===== src/rtl/hit_sound_sequencer.sv =====
// hit_sound_sequencer
//   Converts per-bullet enemy-hit pulses into a short two-note buzzer chirp.
//   Each enemy class has its own timbre. Spider outranks mosquito, and
//   mosquito outranks fly. A new hit restarts the chirp only when its class
//   is equal to or higher than the class that is currently sounding.
//
//   Chirp shape: NOTE1 (NOTE_CYCLES) -> GAP (GAP_CYCLES, silent) -> NOTE2 (NOTE_CYCLES)
//     fly / mosquito : NOTE2 at half the half-period of NOTE1 (rising chirp)
//     spider         : NOTE2 at twice the half-period of NOTE1 (falling chirp)
//
// Ports
//   clk25         in   1             sole clock
//   reset         in   1             synchronous, active-high; overrides mute
//   mute          in   1             silences and aborts; hits are discarded while high
//   hit_fly       in   BULLET_COUNT  per-bullet fly hit pulses
//   hit_mosquito  in   BULLET_COUNT  per-bullet mosquito hit pulses
//   hit_spider    in   BULLET_COUNT  per-bullet spider hit pulses
//   buzz          out  1             registered square-wave buzzer drive
//   busy          out  1             registered; high while in NOTE1/GAP/NOTE2
//   cur_class     out  2             registered; 00 none, 01 fly, 10 mosquito, 11 spider
module hit_sound_sequencer #(
    parameter int unsigned BULLET_COUNT = 8,
    parameter int unsigned NOTE_CYCLES  = 1250000,
    parameter int unsigned GAP_CYCLES   = 250000,
    parameter int unsigned FLY_HALF     = 12500,
    parameter int unsigned MOSQ_HALF    = 8333,
    parameter int unsigned SPIDER_HALF  = 25000
) (
    input  logic                    clk25,
    input  logic                    reset,
    input  logic                    mute,
    input  logic [BULLET_COUNT-1:0] hit_fly,
    input  logic [BULLET_COUNT-1:0] hit_mosquito,
    input  logic [BULLET_COUNT-1:0] hit_spider,
    output logic                    buzz,
    output logic                    busy,
    output logic [1:0]              cur_class
);

    function automatic int unsigned max3(input int unsigned a, input int unsigned b,
                                         input int unsigned c);
        int unsigned m;
        m = (a > b) ? a : b;
        return (m > c) ? m : c;
    endfunction

    // A half-period of zero would never wrap, so toggle every cycle instead.
    function automatic int unsigned clamp1(input int unsigned v);
        return (v < 1) ? 1 : v;
    endfunction

    localparam int unsigned CNT_MAX = max3(NOTE_CYCLES, GAP_CYCLES, 2 * SPIDER_HALF);
    localparam int unsigned CW      = $clog2(CNT_MAX + 1);

    localparam logic [CW-1:0] NOTE_LAST = CW'(NOTE_CYCLES - 1);
    localparam logic [CW-1:0] GAP_LAST  = CW'(GAP_CYCLES - 1);

    // Terminal half-period counts (H-1) for each class and note.
    localparam logic [CW-1:0] FLY_H1_LAST    = CW'(clamp1(FLY_HALF) - 1);
    localparam logic [CW-1:0] MOSQ_H1_LAST   = CW'(clamp1(MOSQ_HALF) - 1);
    localparam logic [CW-1:0] SPIDER_H1_LAST = CW'(clamp1(SPIDER_HALF) - 1);
    localparam logic [CW-1:0] FLY_H2_LAST    = CW'(clamp1(FLY_HALF / 2) - 1);
    localparam logic [CW-1:0] MOSQ_H2_LAST   = CW'(clamp1(MOSQ_HALF / 2) - 1);
    localparam logic [CW-1:0] SPIDER_H2_LAST = CW'(clamp1(SPIDER_HALF * 2) - 1);

    localparam logic [1:0] CLS_NONE   = 2'b00;
    localparam logic [1:0] CLS_FLY    = 2'b01;
    localparam logic [1:0] CLS_MOSQ   = 2'b10;
    localparam logic [1:0] CLS_SPIDER = 2'b11;

    typedef enum logic [1:0] {
        IDLE  = 2'd0,
        NOTE1 = 2'd1,
        GAP   = 2'd2,
        NOTE2 = 2'd3
    } state_t;

    state_t        state_q;
    logic [CW-1:0] dur_q;
    logic [CW-1:0] half_q;
    logic          buzz_q;
    logic          busy_q;
    logic [1:0]    class_q;

    logic [1:0]    req_class_d;
    logic          accept_d;
    logic [CW-1:0] half_last_d;
    logic          dur_last_d;

    always_comb begin
        req_class_d = CLS_NONE;
        if (|hit_spider) begin
            req_class_d = CLS_SPIDER;
        end else if (|hit_mosquito) begin
            req_class_d = CLS_MOSQ;
        end else if (|hit_fly) begin
            req_class_d = CLS_FLY;
        end

        accept_d = (req_class_d != CLS_NONE) &&
                   ((state_q == IDLE) || (req_class_d >= class_q));

        half_last_d = '0;
        case (class_q)
            CLS_FLY:    half_last_d = (state_q == NOTE2) ? FLY_H2_LAST    : FLY_H1_LAST;
            CLS_MOSQ:   half_last_d = (state_q == NOTE2) ? MOSQ_H2_LAST   : MOSQ_H1_LAST;
            CLS_SPIDER: half_last_d = (state_q == NOTE2) ? SPIDER_H2_LAST : SPIDER_H1_LAST;
            default:    half_last_d = '0;
        endcase

        dur_last_d = 1'b0;
        case (state_q)
            NOTE1, NOTE2: dur_last_d = (dur_q == NOTE_LAST);
            GAP:          dur_last_d = (dur_q == GAP_LAST);
            default:      dur_last_d = 1'b0;
        endcase
    end

    // Priority: reset, then mute (which also drops any hits), then an accepted
    // hit (which wins even over the final NOTE2 cycle), then normal sequencing.
    always_ff @(posedge clk25) begin
        if (reset || mute) begin
            state_q <= IDLE;
            dur_q   <= '0;
            half_q  <= '0;
            buzz_q  <= 1'b0;
            busy_q  <= 1'b0;
            class_q <= CLS_NONE;
        end else if (accept_d) begin
            state_q <= NOTE1;
            dur_q   <= '0;
            half_q  <= '0;
            buzz_q  <= 1'b0;
            busy_q  <= 1'b1;
            class_q <= req_class_d;
        end else begin
            case (state_q)
                IDLE: begin
                    dur_q  <= '0;
                    half_q <= '0;
                    buzz_q <= 1'b0;
                end
                NOTE1, NOTE2: begin
                    if (dur_last_d) begin
                        dur_q  <= '0;
                        half_q <= '0;
                        buzz_q <= 1'b0;
                        if (state_q == NOTE1) begin
                            state_q <= GAP;
                        end else begin
                            state_q <= IDLE;
                            busy_q  <= 1'b0;
                            class_q <= CLS_NONE;
                        end
                    end else begin
                        dur_q <= dur_q + CW'(1);
                        if (half_q == half_last_d) begin
                            half_q <= '0;
                            buzz_q <= ~buzz_q;
                        end else begin
                            half_q <= half_q + CW'(1);
                        end
                    end
                end
                GAP: begin
                    buzz_q <= 1'b0;
                    half_q <= '0;
                    if (dur_last_d) begin
                        dur_q   <= '0;
                        state_q <= NOTE2;
                    end else begin
                        dur_q <= dur_q + CW'(1);
                    end
                end
                default: begin
                    state_q <= IDLE;
                    dur_q   <= '0;
                    half_q  <= '0;
                    buzz_q  <= 1'b0;
                    busy_q  <= 1'b0;
                    class_q <= CLS_NONE;
                end
            endcase
        end
    end

    assign buzz      = buzz_q;
    assign busy      = busy_q;
    assign cur_class = class_q;

endmodule


===== config.mk =====
export PLATFORM = ihp-sg13g2
export DESIGN_NAME = hit_sound_sequencer
export DESIGN_NICKNAME = d
export VERILOG_FILES = /design/src/rtl/hit_sound_sequencer.sv
export SDC_FILE = /design/constraint.sdc
export NUM_CORES = 1
export LEC_CHECK = 0
export ABC_CLOCK_PERIOD_IN_PS = 2120
export BUFFER_PORTS_ARGS = -buffer_cell sg13g2_buf_2
export CORE_MARGIN = 20
export CORE_UTILIZATION = 31
export CTS_CLUSTER_DIAMETER = 120
export DETAILED_ROUTE_END_ITERATION = 6
export PLACE_DENSITY_LB_ADDON = 0.15
export SLEW_MARGIN = 20
export SYNTH_ARGS = -nofsm -noshare
export SYNTH_HDL_FRONTEND = slang
export SYNTH_SLANG_ARGS = --single-unit

===== constraint.sdc =====
create_clock -name clk25 -period 2.12 [get_ports clk25]
set_input_delay 0.106 -clock clk25 [delete_from_list [all_inputs] [get_ports clk25]]
set_output_delay 0.106 -clock clk25 [all_outputs]
set_load 0.005 [all_outputs]

==> results of run 1 <==
kinds of logic after synthesis:
group / Yosys count
other cells: 1
compound gates: 30
flops: 48
simple gates: 158
xor+xnor: 42
buf+inv: 21
mux: 1
registers in the layout (all words and copies together), names as in the netlist:
name and cells:
half_q 21, cur_class 2, dur_q 21, buzz 1
state_q 2, busy 1
through the flow:
stage | setup WS [ns] | hold WS, ns | power, mW
detailed placement | 0.340 | 0.310 | 1.29
CTS | 0.367 | 0.116 | 1.65
global placement | 0.415 | 0.304 | 1.29
finish | 0.412 | 0.124 | 1.63
floorplan | 0.686 | 0.267 | 1.27
global route | 0.211 | 0.120 | 1.69
worst max-delay path by stage:
stage	slack, ns	to
after CTS	0.37	half_q[1]
final	0.41	half_q[1]
after global placement	0.41	half_q[17]
after global routing	0.21	half_q[1]
after floorplan	0.69	dur_q[19]
after detailed placement	0.34	half_q[1]
worst max-delay path, cell delays in order, from the launching register on:
cell	delay, ns
dfrbpq_1	0.25
and2_1	0.20
mux2_1	0.15
a221oi_1	0.15
o21ai_1	0.09
nand4_1	0.07
nand3_1	0.40
buf_4	0.21
nor2_1	0.07
where the power goes:
| group | switching [mW] | internal [mW] |
|---|---|---|
| logic | 0.0273 | 0.0228 |
| registers | 0.00356 | 1.22 |
| clock network | 0.193 | 0.156 |
| total | 0.224 | 1.40 |
cells in the final DEF, fill, tap and decap left out, types with 8 or more instances in the layout:
cell type / n
nand2_1: 19
nor3_1: 11
a21oi_1: 9
buf_4: 10
nand3_1: 14
nor4_1: 8
dfrbpq_1: 48
buf_1: 10
o21ai_1: 13
nand4_1: 12
and2_1: 10
buf_2: 30
xor2_1: 17
nor2_1: 53
inv_1: 11
tiehi: 48
xnor2_1: 25
metal layers:
layer	vias up	wire length [µm]
Metal1	1200	-
Metal2	935	3840
Metal3	8	4220
Metal4	0	33
Metal5	-	0
layout make-up:
class | count | area share (%)
multi-input combinational | 231 | 42.0
sequential | 48 | 41.6
timing repair buffer | 42 | 6.78
tie | 48 | 6.17
clock buffer | 9 | 2.31
inverter | 11 | 1.06
==> metrics.txt, run 1 <==
DR vias/cell=about 5.5; gr usage total=4.30%; initial antenna violation count=0; simple-gate share of the synthesized area=~30%; max cap viols=0; Worst R2R Setup Slack=roughly 0.41 ns; Synth Instances=approximately 300; DP Cell Count=380; Post-CTS Setup Repair Bufs=0; final setup fails=0; prevailing post-synth register cell=dfrbpq_1; Post-Syn Area=~4900 µm²; max-fanout violation count=0; site row count=32; share of cells above drive strength 1=between 10% and 20%; GP Congestion=0.453; register area share after synthesis=roughly half; clock buffer depth=2; Seq cells post-synth=between 40 and 50; fmax=approximately 0.6 GHz; H-tree depth=3; I/O pin count=31; Die Y=between 150 and 200 µm; Metal4 Usage GRT=0%; clk_skew=0.00507 ns; DP Area=around 5500 µm²; DR pass1 iterations=4; via count=2143; Yosys top cell by area=dfrbpq_1; crit path launch type=register; Tapcells=0; crit path kind=register to register; Yosys cell types=32; clk root buf=buf_4; WP data arrival=1.82 ns; starting DRC count in detailed routing=just over 70; Metal3 Use GR=7.76%; initial core utilization=approximately a third; worst hold stages=3; Port Buffers=30; worst setup path start=state_q[0]; R2R cell count=8; ratio of final minimum period to clock period=80.6%; cts hold-fix bufs=0; routed len/inst=approximately 21 µm; synth warn=1; worst-margin pin slew=between 0.4 and 0.5 ns; area of the multi-input gates=~2400 µm²; post-CTS resize count=0; CTS Buf Count=9; Avg Cell Area, Syn=around 16 µm²; Clock Pin Slew Worst Setup and Hold Paths=about 0.04 ns; CP endpoint kind=register; Non-Filler Instances=about 390; HPWL Detailed=6.33 mm; core area=15100 µm²; maximum VDD drop=around 4.1 mV; outcome=complete, no violations; vias in the first global route=roughly 2300; Final ANT Viol Nets=0; Hold Violations, Final=0; main combinational cell family by area after synthesis=simple AND/OR/NAND/NOR gates; hold endpoint=state_q[0]; detailed-route wire length=about 8 mm; max_slew headroom=approximately 81%; CTS tree=built; RSZ-0062 raised after global routing=false; Final min period=1.71 ns; Die W=165 µm; XOR/XNOR Fraction of Synth Area=12.5%; Reg2Reg Capture Point=half_q[1]; clock latency on the worst-skew pair=0.24 ns; Slew Limit Fails=0; RR Startpoint=state_q[0]; first-pass GRT wire length=between 10 and 15 mm; largest cells by area after synthesis=dfrbpq_1, nor2_1, xnor2_1, xor2_1, nand2_1; Clock Sinks=48; FF+latch area=~2400 µm²; Compound-Gate Fraction of Synth Area=6.14%; post-synth top area share=between 40% and 50%; required time of the critical path=about 2.2 ns; Nets=418; power per cell area=approximately 290 nW/µm²; GRT Metal2 Usage=9.61%; Final Cell Area=~5600 µm²; post-synthesis mux area share=0.372%; CP Max Fanout=8; Setup Total Neg Slack=0 ns; Congestion Overflow GR=0; number of fill cells=978; HP Start=mute; antenna cells=0; Syn-to-layout area delta=15.9%; Post-synth top cells=nor2_1, dfrbpq_1, xnor2_1, nand2_1, xor2_1; largest net degree at the start of global routing=9; Total Die Area=27300 µm²; Layout Utilization=~37%; GRT busiest layer=Metal2; most frequent cell after synthesis=nor2_1; HP Class=primary input to register; post-route DRC violation count=0; leak pwr=602 nW
Note: power is estimated with default switching activity, not from simulation.
==> run 2: changes to the inputs <==
- ABC_CLOCK_PERIOD_IN_PS: 2120 -> 1500
- clock period: 2.12 -> 1.5 ns (I/O delays scaled with it)
==> metrics.txt, run 2 (synthesis gave the netlist of run 1 again) <==
Final ANT Viol Nets=0; HPWL Detailed=6.47 mm; final hold slack=0.0921 ns; required time of the critical path=roughly 1.6 ns; R2R cell count=9; post-route DRC violation count=0; Reg2Reg Capture Point=half_q[5]; Final min period=roughly 1.4 ns; Nets=approximately 440; leak pwr=approximately 600 nW; antenna cells=0; DR pass1 iterations=4; Clock Pin Slew Worst Setup and Hold Paths=~0.050 ns; number of fill cells=963; clk root buf=buf_4; first-pass GRT wire length=13.6 mm; routed len/inst=20.0 µm; HP Class=primary input to register; clock buffer depth=2; gr usage total=4.33%; WP data arrival=~1.5 ns; Worst R2R Setup Slack=0.09 ns; hold endpoint=cur_class[0]; initial antenna violation count=0; starting DRC count in detailed routing=between 80 and 90; initial core utilization=32.3%; via count=between 2000 and 2500; DP Area=5670 µm²; detailed-route wire length=8.25 mm; Slew Limit Fails=0; CP endpoint kind=register; outcome=complete, no violations; final setup fails=0; Tapcells=0; RR Startpoint=state_q[0]; Layout Utilization=between 30 and 40%; HP Start=mute; CTS Buf Count=9; Die W=165 µm; most frequent cells in the layout=nor2_1, tiehi, dfrbpq_1; DR vias/cell=5.33; crit path kind=register to register; clock latency on the worst-skew pair=around 0.24 ns; worst-margin pin slew=~0.22 ns; site row count=32; GP Congestion=0.453; worst hold stages=3; Syn-to-layout area delta=20.6%; core area=between 15000 and 20000 µm²; Congestion Overflow GR=0; crit path launch type=register; Die Y=165 µm; ratio of final minimum period to clock period=approximately 94%; maximum VDD drop=around 5 mV; Setup Total Neg Slack=0 ns; clk_skew=0.00887 ns; Total Die Area=approximately 27000 µm²; fmax=0.711 GHz; CP Max Fanout=7; Port Buffers=30; max-fanout violation count=0; CTS tree=built; H-tree depth=3; vias in the first global route=~2400; Clock Sinks=48; Hold Violations, Final=0; max cap viols=0; largest net degree at the start of global routing=9; power per cell area=a little under 400 nW/µm²; biggest regs=dur_q: 21 flops, half_q: 21 flops; share of cells above drive strength 1=~15%; cts hold-fix bufs=0; max_slew headroom=about 91%; commonest non-fill, non-tap cell in the layout=nor2_1; Final Cell Area=slightly below 6000 µm²; I/O pin count=31
==> run 2: final cells by class <==
| cell class | instances | area [µm²] | area share, % |
|---|---|---|---|
| multi-input combinational | 231 | 2400 | 40.8 |
| sequential | 48 | 2360 | 40.1 |
| timing repair buffer | 66 | 581 | 9.88 |
| tie | 48 | 348 | 5.93 |
| clock buffer | 9 | 131 | 2.22 |
| inverter | 11 | 61.7 | 1.05 |
==> run 2: worst max-delay path: stages, from the launching register on <==
cell	delay (ns)
dfrbpq_2	0.22
buf_1	0.10
and3_1	0.10
or3_1	0.13
a22oi_1	0.10
and4_1	0.18
nand4_1	0.13
nand3_1	0.14
buf_2	0.15
nor2_1	0.05
==> run 2: per-stage QoR <==
step | setup WS, ns | cells | power (mW)
2_1_floorplan | 0.0656 | 348 | 1.79
3_3_place_gp | -0.0303 | 400 | 1.83
3_5_place_dp | -0.0123 | 400 | 1.83
4_1_cts | 0.00268 | 409 | 2.33
5_1_grt | -0.00731 | 413 | 2.39
6_report | 0.0930 | 413 | 2.31
==> run 2: worst max-delay path by stage <==
stage	to	cells after the start	slack (ns)	start
2_1_floorplan	dur_q[19]	7	0.07	dur_q[0]
3_3_place_gp	dur_q[8]	9	-0.03	hit_mosquito[6]
3_5_place_dp	dur_q[8]	9	-0.01	hit_mosquito[6]
4_1_cts	half_q[10]	8	0.003	state_q[1]
5_1_grt	dur_q[16]	8	-0.007	cur_class[1]
6_report	half_q[5]	9	0.09	state_q[0]
==> run 2: layer usage <==
metal   part of all wire, %  vias to the layer above  wire length [µm]  GRT usage [%]
Metal5                    0                        -                 0              0
Metal4                 0.13                        0                11              0
Metal3                   51                        4              4190           7.78
Metal2                   49                      949              4050           9.71
Metal1                    -                     1250                 -              -
==> run 2: what timing repair did <==
action / in CTS / in global routing
pin swaps: 0 / 4
hold endpoints to repair: 0 / 0
resized for setup: 1 / 11
endpoints found under the setup margin: 15 / 41
setup buffers: 0 / 4
==> run 2: power breakdown <==
group          switching (mW)  internal, mW
sequential            0.00541          1.73
combinational          0.0393        0.0356
clock                   0.278         0.221
total                   0.323          1.99
